`src/rtl/seg_display_arbiter.sv`:
```
// seg_display_arbiter
// Round-robin arbiter that shares one eight-digit seven-segment display
// between four requesters. Each grant is held for a minimum page time,
// and the granted client's BCD word and dot mask are registered toward
// the display controller. With no requester active, an idle pattern is shown.

module seg_display_arbiter #(
    parameter int          FREQUENCY_IN = 50_000_000,
    parameter int          HOLD_MS      = 1000,
    parameter logic [31:0] IDLE_BCD     = 32'hFFFF_FFFF,
    parameter logic [7:0]  IDLE_DOT     = 8'h00
) (
    input  logic        clk,
    input  logic        rst,
    input  logic [3:0]  req_in,
    input  logic [31:0] bcd0_in,
    input  logic [31:0] bcd1_in,
    input  logic [31:0] bcd2_in,
    input  logic [31:0] bcd3_in,
    input  logic [7:0]  dot0_in,
    input  logic [7:0]  dot1_in,
    input  logic [7:0]  dot2_in,
    input  logic [7:0]  dot3_in,
    output logic [3:0]  grant_out,
    output logic [31:0] bcdCoder_out,
    output logic [7:0]  hasDot_out,
    output logic        active_out
);

    // Page time in clock cycles, never allowed to drop below one cycle
    localparam int HOLD_RAW    = FREQUENCY_IN / 1000 * HOLD_MS;
    localparam int HOLD_CYCLES = (HOLD_RAW < 1) ? 1 : HOLD_RAW;
    localparam int CNT_W       = $clog2(HOLD_CYCLES + 1);
    localparam logic [CNT_W-1:0] HOLD_LOAD = CNT_W'(HOLD_CYCLES - 1);

    typedef enum logic {
        ST_IDLE,
        ST_HOLD
    } state_t;

    state_t           r_state;
    logic [3:0]       r_grant;
    logic [31:0]      r_bcd;
    logic [7:0]       r_dot;
    logic             r_active;
    logic [1:0]       r_rrPtr;
    logic [1:0]       r_owner;
    logic [CNT_W-1:0] r_holdCnt;

    logic [31:0] w_bcd [4];
    logic [7:0]  w_dot [4];
    logic [1:0]  w_pick;
    logic        w_anyReq;
    logic        w_otherReq;
    logic        w_ownerReq;

    assign w_bcd[0] = bcd0_in;
    assign w_bcd[1] = bcd1_in;
    assign w_bcd[2] = bcd2_in;
    assign w_bcd[3] = bcd3_in;
    assign w_dot[0] = dot0_in;
    assign w_dot[1] = dot1_in;
    assign w_dot[2] = dot2_in;
    assign w_dot[3] = dot3_in;

    assign w_anyReq   = |req_in;
    assign w_otherReq = |(req_in & ~r_grant);
    assign w_ownerReq = req_in[r_owner];

    // Round-robin pick: scanning from the far end backwards leaves the
    // closest requester to r_rrPtr as the final assignment
    always_comb begin
        w_pick = r_rrPtr;
        for (int k = 3; k >= 0; k--) begin
            if (req_in[r_rrPtr + 2'(k)]) begin
                w_pick = r_rrPtr + 2'(k);
            end
        end
    end

    // Arbitration FSM; every output is a register so the display sees clean levels
    always_ff @(posedge clk) begin
        if (!rst) begin
            r_state   <= ST_IDLE;
            r_grant   <= 4'b0000;
            r_bcd     <= IDLE_BCD;
            r_dot     <= IDLE_DOT;
            r_active  <= 1'b0;
            r_rrPtr   <= 2'd0;
            r_owner   <= 2'd0;
            r_holdCnt <= '0;
        end else begin
            case (r_state)
                ST_IDLE: begin
                    if (w_anyReq) begin
                        r_state   <= ST_HOLD;
                        r_owner   <= w_pick;
                        r_grant   <= 4'b0001 << w_pick;
                        r_bcd     <= w_bcd[w_pick];
                        r_dot     <= w_dot[w_pick];
                        r_active  <= 1'b1;
                        r_holdCnt <= HOLD_LOAD;
                        r_rrPtr   <= w_pick + 2'd1;
                    end else begin
                        r_bcd <= IDLE_BCD;
                        r_dot <= IDLE_DOT;
                    end
                end
                ST_HOLD: begin
                    if (!w_ownerReq) begin
                        if (w_anyReq) begin
                            r_owner   <= w_pick;
                            r_grant   <= 4'b0001 << w_pick;
                            r_bcd     <= w_bcd[w_pick];
                            r_dot     <= w_dot[w_pick];
                            r_active  <= 1'b1;
                            r_holdCnt <= HOLD_LOAD;
                            r_rrPtr   <= w_pick + 2'd1;
                        end else begin
                            r_state   <= ST_IDLE;
                            r_grant   <= 4'b0000;
                            r_bcd     <= IDLE_BCD;
                            r_dot     <= IDLE_DOT;
                            r_active  <= 1'b0;
                            r_holdCnt <= '0;
                        end
                    end else if ((r_holdCnt == '0) && w_otherReq) begin
                        r_owner   <= w_pick;
                        r_grant   <= 4'b0001 << w_pick;
                        r_bcd     <= w_bcd[w_pick];
                        r_dot     <= w_dot[w_pick];
                        r_active  <= 1'b1;
                        r_holdCnt <= HOLD_LOAD;
                        r_rrPtr   <= w_pick + 2'd1;
                    end else begin
                        r_bcd <= w_bcd[r_owner];
                        r_dot <= w_dot[r_owner];
                        if (r_holdCnt != '0) begin
                            r_holdCnt <= r_holdCnt - CNT_W'(1);
                        end
                    end
                end
                default: begin
                    r_state <= ST_IDLE;
                end
            endcase
        end
    end

    assign grant_out    = r_grant;
    assign bcdCoder_out = r_bcd;
    assign hasDot_out   = r_dot;
    assign active_out   = r_active;

endmodule

```
`config.mk`:
```
export PLATFORM = ihp-sg13g2
export DESIGN_NAME = seg_display_arbiter
export DESIGN_NICKNAME = d
export VERILOG_FILES = /design/src/rtl/seg_display_arbiter.sv
export SDC_FILE = /design/constraint.sdc
export NUM_CORES = 1
export LEC_CHECK = 0
export BUFFER_PORTS_ARGS = -buffer_cell sg13g2_buf_2
export CORE_MARGIN = 20
export CORE_UTILIZATION = 45
export DETAILED_ROUTE_END_ITERATION = 8
export GPL_ROUTABILITY_DRIVEN = 0
export PLACE_DENSITY = 0.71
export SYNTH_ARGS = -nofsm -noshare
export SYNTH_HDL_FRONTEND = slang
export SYNTH_SLANG_ARGS = --single-unit
```
`constraint.sdc`:
```
create_clock -name clk -period 1.6 [get_ports clk]
set_input_delay 0 -clock clk [delete_from_list [all_inputs] [get_ports clk]]
set_output_delay 0 -clock clk [all_outputs]
set_load 0.01 [all_outputs]
```
Word level (Yosys, flattened, before mapping)
Cells that the tools add are included.

Reductions and logical operators: 7. Magnitude comparators: 7. Add/subtract/negate cells: 5. Eq/ne operators: 3. Bitwise logic cells: 5. Shift operators: 1. Muxes and demuxes: 60.

Operators by type and width (number): 32-bit two-way mux (7); 26-bit two-way mux (5); 32-bit binary-select mux with 2-bit select (2); 32-bit one-hot mux with 2 select lines (1); 8-bit two-way mux (7); 26-bit one-hot mux with 2 select lines (1); 8-bit binary-select mux with 2-bit select (2); 26-bit logical NOT (1); 26-bit nonzero test (1); 26-bit by 1-bit subtractor with 26-bit output (second input constant) (1); 2-bit two-way mux (10); 4-bit two-way mux (4); 8-bit one-hot mux with 2 select lines (1); 2-bit by 3-bit less-than comparator with 1-bit output (second input constant) (5); 1-bit binary-select mux with 2-bit select (5); 1-bit two-way mux (10); 2-bit one-hot mux with 2 select lines (2); 4-bit one-hot mux with 2 select lines (1); 4-bit OR reduction (2); 3-bit greater-or-equal comparator (second input constant) (2); 2-bit NOT with 3-bit output (2); 2-bit by 1-bit adder with 2-bit output (second input constant) (2); 2-bit adder (second input constant) (2); 4-bit bitwise AND (1); other kinds (9) (11).

Logic and storage cells: 96. Flip-flop bits (word level): 76. Output and inout port bits: 45.

Depth between registers and ports, before layout
Gate-level depths: netlist of run 1.

Word-level depth: 14. Gate-level depth with buffers: 11. Depth with buffers taken out: 6.

Worst setup path after synthesis of run 1
Ideal clock, no wire load.

Path kind: reg-to-reg. From: reg r_rrPtr[0]. To: reg r_bcd[0] (netlist: bcdCoder_out[0]). Buffers on the path: 2. Arrival: 1.193 ns. Path slack: 0.287 ns. Data required time: 1.480 ns. Setup time: 0.120 ns. Cell stages (with the launch flop): 9. Cells stage by stage: dfrbpq_1 nand2b_1 o21ai_1 a221oi_1 buf_4 buf_2 mux4_1 nand2_1 nand2_1.

Cells in the longest elaborated chain, start to end: 14. Elaborated cells on any way between the ends: 23. Classes of those cells: 3 x add/sub; 19 x mux; 1 x bitwise.

RTL lines: from (decl) (line 46) `logic [1:0] r_rrPtr;`; from (signal assigned) (line 103) `r_rrPtr <= w_pick + 2'd1;`; from (signal assigned) (line 118) `r_rrPtr <= w_pick + 2'd1;`; from (signal assigned) (line 134) `r_rrPtr <= w_pick + 2'd1;`; 2-bit adder (line 75, 76); 1-bit binary-select mux with 2-bit select (line 75) `if (req_in[r_rrPtr + 2'(k)]) begin`; 1-bit two-way mux (not written as such) (line 75); 2-bit two-way mux (3 in series) (line 75); 2-bit two-way mux (*) (line 75); 2-bit NOT with 3-bit output (not written as such) (*) (line 99, 114, 130); 32-bit binary-select mux with 2-bit select (*) (line 99, 114, 130); 32-bit two-way mux (not written as such) (*) (2 in series) (line 99, 114, 130); 32-bit two-way mux, on equally long branches (line 95, 111, 127); 32-bit two-way mux (line 110) `if (!w_ownerReq) begin`; 32-bit one-hot mux with 2 select lines (*) (line 93) `case (r_state)`; to (signal assigned) (line 99) `r_bcd <= w_bcd[w_pick];`; to (signal assigned) (line 114) `r_bcd <= w_bcd[w_pick];`; to (signal assigned) (line 130) `r_bcd <= w_bcd[w_pick];`; to (decl) (line 43) `logic [31:0] r_bcd;`.

Every way passes the cells marked *; elsewhere a longest branch is shown, timed or not. The select of a mux whose other input is x is not followed. A chain may end at the register's enable or synchronous reset.

Final worst setup path of run 1
From: reg r_rrPtr[0]. To: reg r_bcd[27] (netlist: bcdCoder_out[27]).

The elaborated chain is that of the path after synthesis.

==> qor.yml, run 1 <==
total_power_uw: 7393
fillers: 1150
status: "complete, but fails checks"
grt_max_degree: 17
grt-ovfl-total: 0
die-width_um: 192.5
place_area_um2: 13010
tightest_slew_ns: 0.4839
fanout_violations: 1
antenna_cells: 0
synthSimpleGateAreaFrac: 0.1742
synth-compound-area-share: 0.1027
final_max_slew_viol_count: 0
regArea_um2: 3723
timing.fmax_mhz: 661.6
worstHoldStart: "bcd3_in[0]"
grt.metal3_usage: 0.1420
synthesis.area_um2: 10460
post-route-drc-count: 0
synth_comb_area_leader: "multiplexers"
synth_seq_area_share: 0.3560
maxCapViolCount: 0
r2r_start: "r_rrPtr[0]"
htree_levels: 4
post-route-period-util: 0.9447
setup-tns-final_ns: 0
cp-start-kind: "register"
drive_above_1_share: 0.2867
cts_sinks: 76
setup.worst_path.start: "r_rrPtr[0]"
nNetsFinal: 1050
relSlewSlack: 0.8070
grt.metal4_usage: 0.0006079
fin_worst_skew_ns: 0.008995
grt.busiest_layer: "Metal2"
io_pins: 211
synth.avg_cell_area_um2: 18.64
cp-end-kind: "register"
clk_latency_ns: 0.30
hp-class: "input pin to register"
finalNonFillerCells: 886
drt_first_iter_violations: 347
metal2_usage: 0.2591
grt_pass1_wl_um: 40640
wl_per_cell_um: 30.50
placed_cells: 863
multiInputGateArea_um2: 6084
leakage_uw: 0.6339
area_growth_syn_to_layout_pct: 32.10
clk_pin_slew_worst_paths_ns: 0.03
design_area_um2: 13810
viasPerCell: 6.331
dr.pass1.iters: 4
start_util: 0.4662
ctsLongestPathBuffers: 2
wl_um: 27030
rsz0062_at_grt: "no"
synth.distinct_cells: 34
num_vias: 5609
hpwl_um: 22690
antenna_found_initial: 0
critPathMaxFanout: 8
num_tap_cells: 0
core_um2: 22430
powerDensity_nw_per_um2: 535.2
hold_viol: 0
cts_tree: "built"
period_minus_slack_ns: 1.511
std_cell_rows: 39
root_buffer: "buf_8"
grt_pass1_vias: 5892
numPortBuffers: 210
synthMuxAreaShare: 0.3022
synth-seq-cells: 76
grt_use_total: 0.09706
violations: "max-fanout violations"
dieArea_um2: 37040
critPathArrivalTime_ns: 1.69
setup_violations: 0
crit_type: "register to register"
irDropWorstVdd_mv: 15.50
ant_nets: 0
die_h_um: 192.5
yosysWarnings: 1
crit_required_ns: 1.77
synth_xor_area_frac: 0.001388
finish.utilization: 0.6159
synthCells: 561
numCtsBuffers: 17
cell families after synthesis:
logic type | count (synthesis)
AND/OR/NAND/NOR | 208
AO/OA/AOI/OAI | 109
flip-flops | 76
multiplexers | 84
other | 1
buffers and inverters | 82
XOR/XNOR | 1
layout make-up:
class	count	share of cell area
Multi-Input combinational cell	402	0.4404
Sequential cell	76	0.2695
Timing Repair Buffer	285	0.1841
Clock buffer	17	0.05424
Tie cell	76	0.03993
Inverter	26	0.01024
Clock inverter	4	0.001576
flip-flops by register name, indices dropped and copies added, names as in the netlist:
| name | cells |
|---|---|
| hasDot_out | 8 |
| r_rrPtr | 2 |
| bcdCoder_out | 32 |
| r_state | 1 |
| grant_out | 4 |
| r_owner | 2 |
| active_out | 1 |
| r_holdCnt | 26 |
critical path, cell delays in order, from the launching register on:
cell	delay (ns)
dfrbpq_1	0.20
nand2b_1	0.10
o21ai_1	0.07
a221oi_1	0.20
buf_2	0.21
buf_2	0.23
mux4_1	0.27
nand2_1	0.05
nand2_1	0.06
cell usage after synthesis:
| library cell | number | area [µm²] |
|---|---|---|
| nor2b_1 | 6 | 54.43 |
| buf_2 | 22 | 199.6 |
| dfrbpq_1 | 76 | 3723 |
| and2_1 | 4 | 36.29 |
| mux4_1 | 82 | 3124 |
| nand2_2 | 1 | 10.89 |
| buf_16 | 1 | 45.36 |
| a21oi_1 | 63 | 571.5 |
| mux2_1 | 2 | 36.29 |
| tiehi | 1 | 7.258 |
| a21oi_2 | 1 | 14.52 |
| or3_2 | 1 | 14.52 |
| or3_1 | 2 | 25.40 |
| buf_8 | 1 | 23.59 |
| nand2_1 | 87 | 631.4 |
| a221oi_1 | 12 | 174.2 |
| nand3_1 | 24 | 217.7 |
| xnor2_1 | 1 | 14.52 |
| nand2b_1 | 11 | 99.79 |
| nor4_2 | 2 | 43.55 |
| nor4_1 | 10 | 108.9 |
| nand3b_1 | 2 | 25.40 |
| buf_1 | 30 | 217.7 |
| and4_1 | 3 | 43.55 |
| nor3_2 | 3 | 48.99 |
| a21o_1 | 4 | 50.80 |
| or2_1 | 1 | 9.072 |
| inv_1 | 26 | 141.5 |
| o21ai_1 | 29 | 263.1 |
| nand4_1 | 5 | 54.43 |
| and3_1 | 4 | 50.80 |
| nor2_1 | 19 | 137.9 |
| buf_4 | 2 | 29.03 |
| nor3_1 | 23 | 208.7 |
layout by cell type (no fill, tap or decap), types with 2 or more instances in the layout:
cell type and n:
buf_4 2, buf_8 4, a21oi_1 63, nor3_1 23, a221oi_1 12, and3_1 4
buf_16 16, nand2_1 87, nand4_1 5, buf_1 57, a21o_1 4, mux4_1 82
or3_1 2, dfrbpq_1 76, nor4_1 9, tiehi 76, and2_1 4, nand3b_1 2
o21ai_1 29, nor3_2 3, mux2_1 2, nor2_1 19, inv_1 30, nor2b_1 6
and4_1 2, nand2b_1 11, nand3_1 24, buf_2 222, nor4_2 3
report_power, final:
part           switching (µW)  internal [µW]
clock network             630           1500
registers                 103           2890
logic                     981           1290
path summary, 6_finish.rpt:
path,end,slack (ns),cells past startpoint
min,bcdCoder_out[0],0.05,4
max,bcdCoder_out[27],0.09,8
min reg2reg,r_holdCnt[21],0.31,2
max reg2reg,bcdCoder_out[27],0.09,8
metrics by stage:
stage,hold slack [ns],worst slack [ns]
after floorplan,0.1673,0.2871
after global placement,0.2170,0.1317
after detailed placement,0.2199,0.08840
after CTS,0.02934,0.07186
after global routing,0.04168,0.0004268
final,0.05123,0.08852
per-layer routing:
layer   wire, µm  up-vias
Metal5         0        -
Metal4       933        0
Metal1         -     2827
Metal3     11110      174
Metal2     14990     2608
repair_timing:
action	CTS	global route
setup endpoints to repair	0	6
endpoints found under the hold margin	3	0
hold buffers	1	0
setup buffers	0	1
gates resized for setup	0	2
(Power assumes the default switching activity.)
==> run 2: changes to the inputs <==
--- a/config.mk
+++ b/config.mk
@@ -8,6 +8,7 @@
 export BUFFER_PORTS_ARGS = -buffer_cell sg13g2_buf_2
 export CORE_MARGIN = 20
 export CORE_UTILIZATION = 45
+export CTS_BUF_LIST = sg13g2_buf_4
 export DETAILED_ROUTE_END_ITERATION = 8
 export GPL_ROUTABILITY_DRIVEN = 0
 export PLACE_DENSITY = 0.71
==> run 2 against run 1 <==
  * The run still ends with max-fanout violations unresolved
  * Sequential share of layout area is 0.98 points higher
  * Cell area is 3.5% lower
  * Non-clock buffer count is 1 higher
  * Critical endpoint unchanged
==> qor.yml, run 2 (synthesis results as in run 1) <==
area_growth_syn_to_layout_pct: 27.48
irDropWorstVdd_mv: 5.312
violations: "max-fanout violations"
ctsLongestPathBuffers: 2
highest_layer: "Metal5"
final_common_cell: "buf_2"
status: "complete, but fails checks"
r2r_setup_slack_ns: 0.1
std_cell_rows: 39
hpwl_um: 22690
setup-tns-final_ns: 0
total_power_uw: 6086
wl_per_cell_um: 30.42
post-route-period-util: 0.9398
antenna_cells: 0
viasPerCell: 6.352
grt_pass1_wl_um: 40510
worstHoldStart: "bcd3_in[8]"
numPortBuffers: 210
clk_pin_slew_worst_paths_ns: 0.04
crit_type: "register to register"
clk_latency_ns: 0.29
start_util: 0.4662
leakage_uw: 0.6445
fin_worst_skew_ns: 0.01113
metal3WireLength_um: 11080
whs_path_depth: 4
num_vias: 5634
relSlewSlack: 0.8076
grt_pass1_vias: 5889
fanout_violations: 1
largest_reg_flops: 32
setup_violations: 0
placed_cells: 863
cp-start-kind: "register"
r2r_start: "r_rrPtr[0]"
metal2_length_um: 14870
numCtsBuffers: 17
period_minus_slack_ns: 1.504
dr.pass1.iters: 4
rsz0062_at_grt: "no"
grt-ovfl-total: 0
grt_use_total: 0.09653
finalNonFillerCells: 887
whs_endpoint: "bcdCoder_out[8]"
hold_viol: 0
powerDensity_nw_per_um2: 456.5
ant_nets: 0
grt_max_degree: 17
cts_sinks: 76
cts_tree: "built"
die_h_um: 192.5
post-route-drc-count: 0
final_max_slew_viol_count: 0
worstReg2RegEnd: "bcdCoder_out[27]"
tightest_slew_ns: 0.4824
timing.fmax_mhz: 665.0
wl_um: 26980
dieArea_um2: 37040
drive_above_1_share: 0.2909
antenna_found_initial: 0
die-width_um: 192.5
core_um2: 22430
root_buffer: "buf_4"
io_pins: 211
nNetsFinal: 1051
wl_metal4_um: 1005
layout_common_cells: "buf_2, nand2_1, mux4_1"
maxCapViolCount: 0
drt_first_iter_violations: 327
htree_levels: 4
critPathMaxFanout: 8
crit_required_ns: 1.77
cp-end-kind: "register"
hp-class: "input pin to register"
ff2ff_path_depth: 8
num_tap_cells: 0
critPathArrivalTime_ns: 1.67
whs_ns: 0.05709
## run 2: worst max-delay path by stage
stage / end / from / cells after the start
final: bcdCoder_out[27] / r_rrPtr[0] / 8
after global routing: r_holdCnt[24] / r_holdCnt[8] / 7
after CTS: bcdCoder_out[27] / r_holdCnt[17] / 8
after detailed placement: bcdCoder_out[27] / r_rrPtr[0] / 8
after global placement: bcdCoder_out[5] / r_rrPtr[0] / 8
after floorplan: bcdCoder_out[0] / r_rrPtr[0] / 8
## run 2: critical path, cell delays in order, from the launching register on
cell	delay, ns
dfrbpq_1	0.21
nand2b_1	0.10
o21ai_1	0.07
a221oi_1	0.20
buf_2	0.21
buf_2	0.23
mux4_1	0.27
nand2_1	0.05
nand2_1	0.06
## run 2: metrics by stage
stage | instance area [µm²] | worst slack (ns) | utilization
floorplan | 11000 | 0.2871 | -
global placement | 13010 | 0.1317 | 0.5799
detailed placement | 13010 | 0.08840 | 0.5799
CTS | 13290 | 0.07303 | 0.5926
global route | 13330 | 0.001794 | 0.5944
finish | 13330 | 0.09626 | 0.5944
## run 2: area by class of cell
| type | instances | area (µm²) |
|---|---|---|
| inverters | 26 | 141.5 |
| multi-input cells | 402 | 6091 |
| clock buffers | 17 | 246.8 |
| flip-flops and latches | 76 | 3723 |
| fillers | 1207 | 9099 |
| tie cells | 76 | 551.6 |
| repair buffers | 286 | 2556 |
| clock inverters | 4 | 21.77 |
## run 2: repair_timing
item | CTS | global route
setup buffers | 0 | 2
gates resized for setup | 0 | 6
setup endpoints to repair | 0 | 13
hold buffers | 1 | 0
endpoints found under the hold margin | 4 | 0
## run 2: routing by layer
layer / global-route usage / up-vias
Metal5: 0 / -
Metal4: 0.0008511 / 2
Metal3: 0.1416 / 189
Metal1: - / 2826
Metal2: 0.2569 / 2617
## run 2: where the power goes
| group | switching (µW) | total [µW] | internal [µW] |
|---|---|---|---|
| Clock | 435 | 830 | 394 |
| Sequential | 103 | 2980 | 2880 |
| Combinational | 983 | 2280 | 1290 |
==> run 3: changes to the inputs <==
--- a/config.mk
+++ b/config.mk
@@ -11,6 +11,7 @@
 export CTS_BUF_LIST = sg13g2_buf_4
 export DETAILED_ROUTE_END_ITERATION = 8
 export GPL_ROUTABILITY_DRIVEN = 0
+export GPL_TIMING_DRIVEN = 0
 export PLACE_DENSITY = 0.71
 export SYNTH_ARGS = -nofsm -noshare
 export SYNTH_HDL_FRONTEND = slang
==> run 3 against run 2 <==
  * Critical path type unchanged
  * Die area stayed put
  * Core utilization is 2.1 points higher
  * The flow still finishes with violations (max-fanout violations)
  * Wire length is 8.4% higher
  * Clock-buffer cell count stayed put
  * Hold slack hardly changed
  * Highest routed layer unchanged
  * Critical path depth stayed put
  * Critical endpoint is now r_owner[1]
  * First-iteration DRC count is 8.0% lower
  * Clock power hardly changed
  * Via count is 3.0% higher
==> qor.yml, run 3 (synthesis results as in run 1) <==
post-route-drc-count: 0
hold_viol: 0
wl_um: 29240
nNetsFinal: 1084
viasPerCell: 6.309
dieArea_um2: 37040
drive_above_1_share: 0.3250
setup_violations: 0
io_pins: 211
worstReg2RegEnd: "r_owner[1]"
largest_reg_flops: 32
grt_use_total: 0.1047
cp-start-kind: "register"
numPortBuffers: 205
start_util: 0.4662
cp_cell_sequence: "buf_4 -> mux4_1 -> buf_2 -> buf_1 -> a21oi_1 -> nor2_2 -> mux2_1 -> and2_1"
leakage_uw: 0.6244
hpwl_um: 23970
final_common_cell: "buf_2"
timing.fmax_mhz: 654.0
ff2ff_path_depth: 8
fanout_violations: 1
root_buffer: "buf_4"
r2r_setup_slack_ns: 0.07
critPathMaxFanout: 8
ctsLongestPathBuffers: 2
worstHoldStart: "bcd2_in[15]"
post-route-period-util: 0.9556
relSlewSlack: 0.8243
fin_worst_skew_ns: 0.006632
placed_cells: 880
whs_endpoint: "bcdCoder_out[15]"
die-width_um: 192.5
std_cell_rows: 39
grt.busiest_layer: "Metal2"
grt-ovfl-total: 0
maxCapViolCount: 0
layout_common_cells: "buf_2, nand2_1, mux4_1"
grt.metal3_usage: 0.1552
cp-end-kind: "register"
htree_levels: 4
crit_slowest_cell: "mux4_1"
cts_sinks: 76
grt_pass1_vias: 5950
crit_required_ns: 1.78
metal2_usage: 0.2723
final_max_slew_viol_count: 0
ant_nets: 0
cts_tree: "built"
grt_pass1_wl_um: 43060
critPathArrivalTime_ns: 1.71
irDropWorstVdd_mv: 9.123
clk_pin_slew_worst_paths_ns: 0.04
area_growth_syn_to_layout_pct: 32.06
antenna_found_initial: 0
period_minus_slack_ns: 1.529
grt_max_degree: 17
antenna_cells: 0
wl_per_cell_um: 31.78
drt_first_iter_violations: 301
numCtsBuffers: 17
clk_latency_ns: 0.29
finalNonFillerCells: 920
num_tap_cells: 0
rsz0062_at_grt: "yes"
hp-class: "input pin to register"
r2r_start: "r_owner[0]"
finish.utilization: 0.6157
die_h_um: 192.5
tightest_slew_ns: 0.4407
dr.pass1.iters: 5
critPathMaxStageDelay_ns: 0.25
crit_type: "register to register"
status: "complete, but fails checks"
grt.metal4_usage: 0.005350
powerDensity_nw_per_um2: 451.1
core_um2: 22430
violations: "max-fanout violations"
whs_path_depth: 4
num_vias: 5804
[run 3: cell types whose count changed in the layout (fill, tap and decap cells not counted), moves of 2 or more]
| cell | previous run | this run |
|---|---|---|
| nor3_1 | 22 | 19 |
| dfrbpq_1 | 76 | 70 |
| buf_2 | 225 | 238 |
| a21oi_2 | 1 | 3 |
| dfrbpq_2 | 0 | 6 |
| buf_4 | 19 | 28 |
| a21oi_1 | 63 | 61 |
| buf_8 | 3 | 6 |
| nor3_2 | 4 | 7 |
| buf_1 | 55 | 62 |
[run 3: final cells by class]
class / count / area, µm²
buffer: 53 / 509.8
tie: 76 / 551.6
sequential: 76 / 3734
clock buffer: 17 / 246.8
fill: 1158 / 8620
clock inverter: 4 / 21.77
multi-input combinational: 402 / 6144
inverter: 26 / 141.5
timing repair buffer: 266 / 2462
[run 3: worst max path at each step]
stage / startpoint / endpoint / depth (start not counted)
after floorplan: r_rrPtr[0] / bcdCoder_out[0] / 8
after global placement: r_holdCnt[0] / r_holdCnt[8] / 7
after detailed placement: r_holdCnt[0] / r_holdCnt[8] / 9
after CTS: r_owner[0] / r_holdCnt[4] / 9
after global routing: r_holdCnt[1] / r_holdCnt[15] / 8
final: r_owner[0] / r_owner[1] / 8
[run 3: what timing repair did]
action	in CTS	in global routing
pin swaps	5	11
setup endpoints to repair	63	60
endpoints found under the hold margin	5	0
setup buffers	10	11
hold buffers	1	0
gates resized for setup	40	20
[run 3: worst max-delay path, delay by kind of cell, from the launching register on]
kind	cells	cell delay, ns
compound gates	1	0.14
buf+inv	3	0.40
flops	1	0.18
mux	2	0.45
simple gates	2	0.23
[run 3: metrics by stage]
stage	hold WS (ns)	setup WS [ns]	cell area [µm²]	setup TNS, ns	power [µW]
2_1_floorplan	0.1673	0.2871	11000	0	4594
3_3_place_gp	0.2321	0.01004	12860	0	5160
3_5_place_dp	0.2301	-0.4595	13150	-17.93	5296
4_1_cts	0.03069	0.003573	13660	0	6210
5_1_grt	0.02521	-0.03307	13810	-0.09567	6518
6_report	0.05751	0.07097	13810	0	6230
[run 3: power breakdown]
part           internal, µW  switching [µW]  total (µW)
logic                  1370            1060        2420
registers              2880            94.2        2970
clock network           394             438         833
[run 3: layer usage]
metal | up-vias | routed length (µm)
Metal5 | - | 11
Metal4 | 4 | 1307
Metal3 | 188 | 12090
Metal2 | 2714 | 15820
Metal1 | 2898 | -
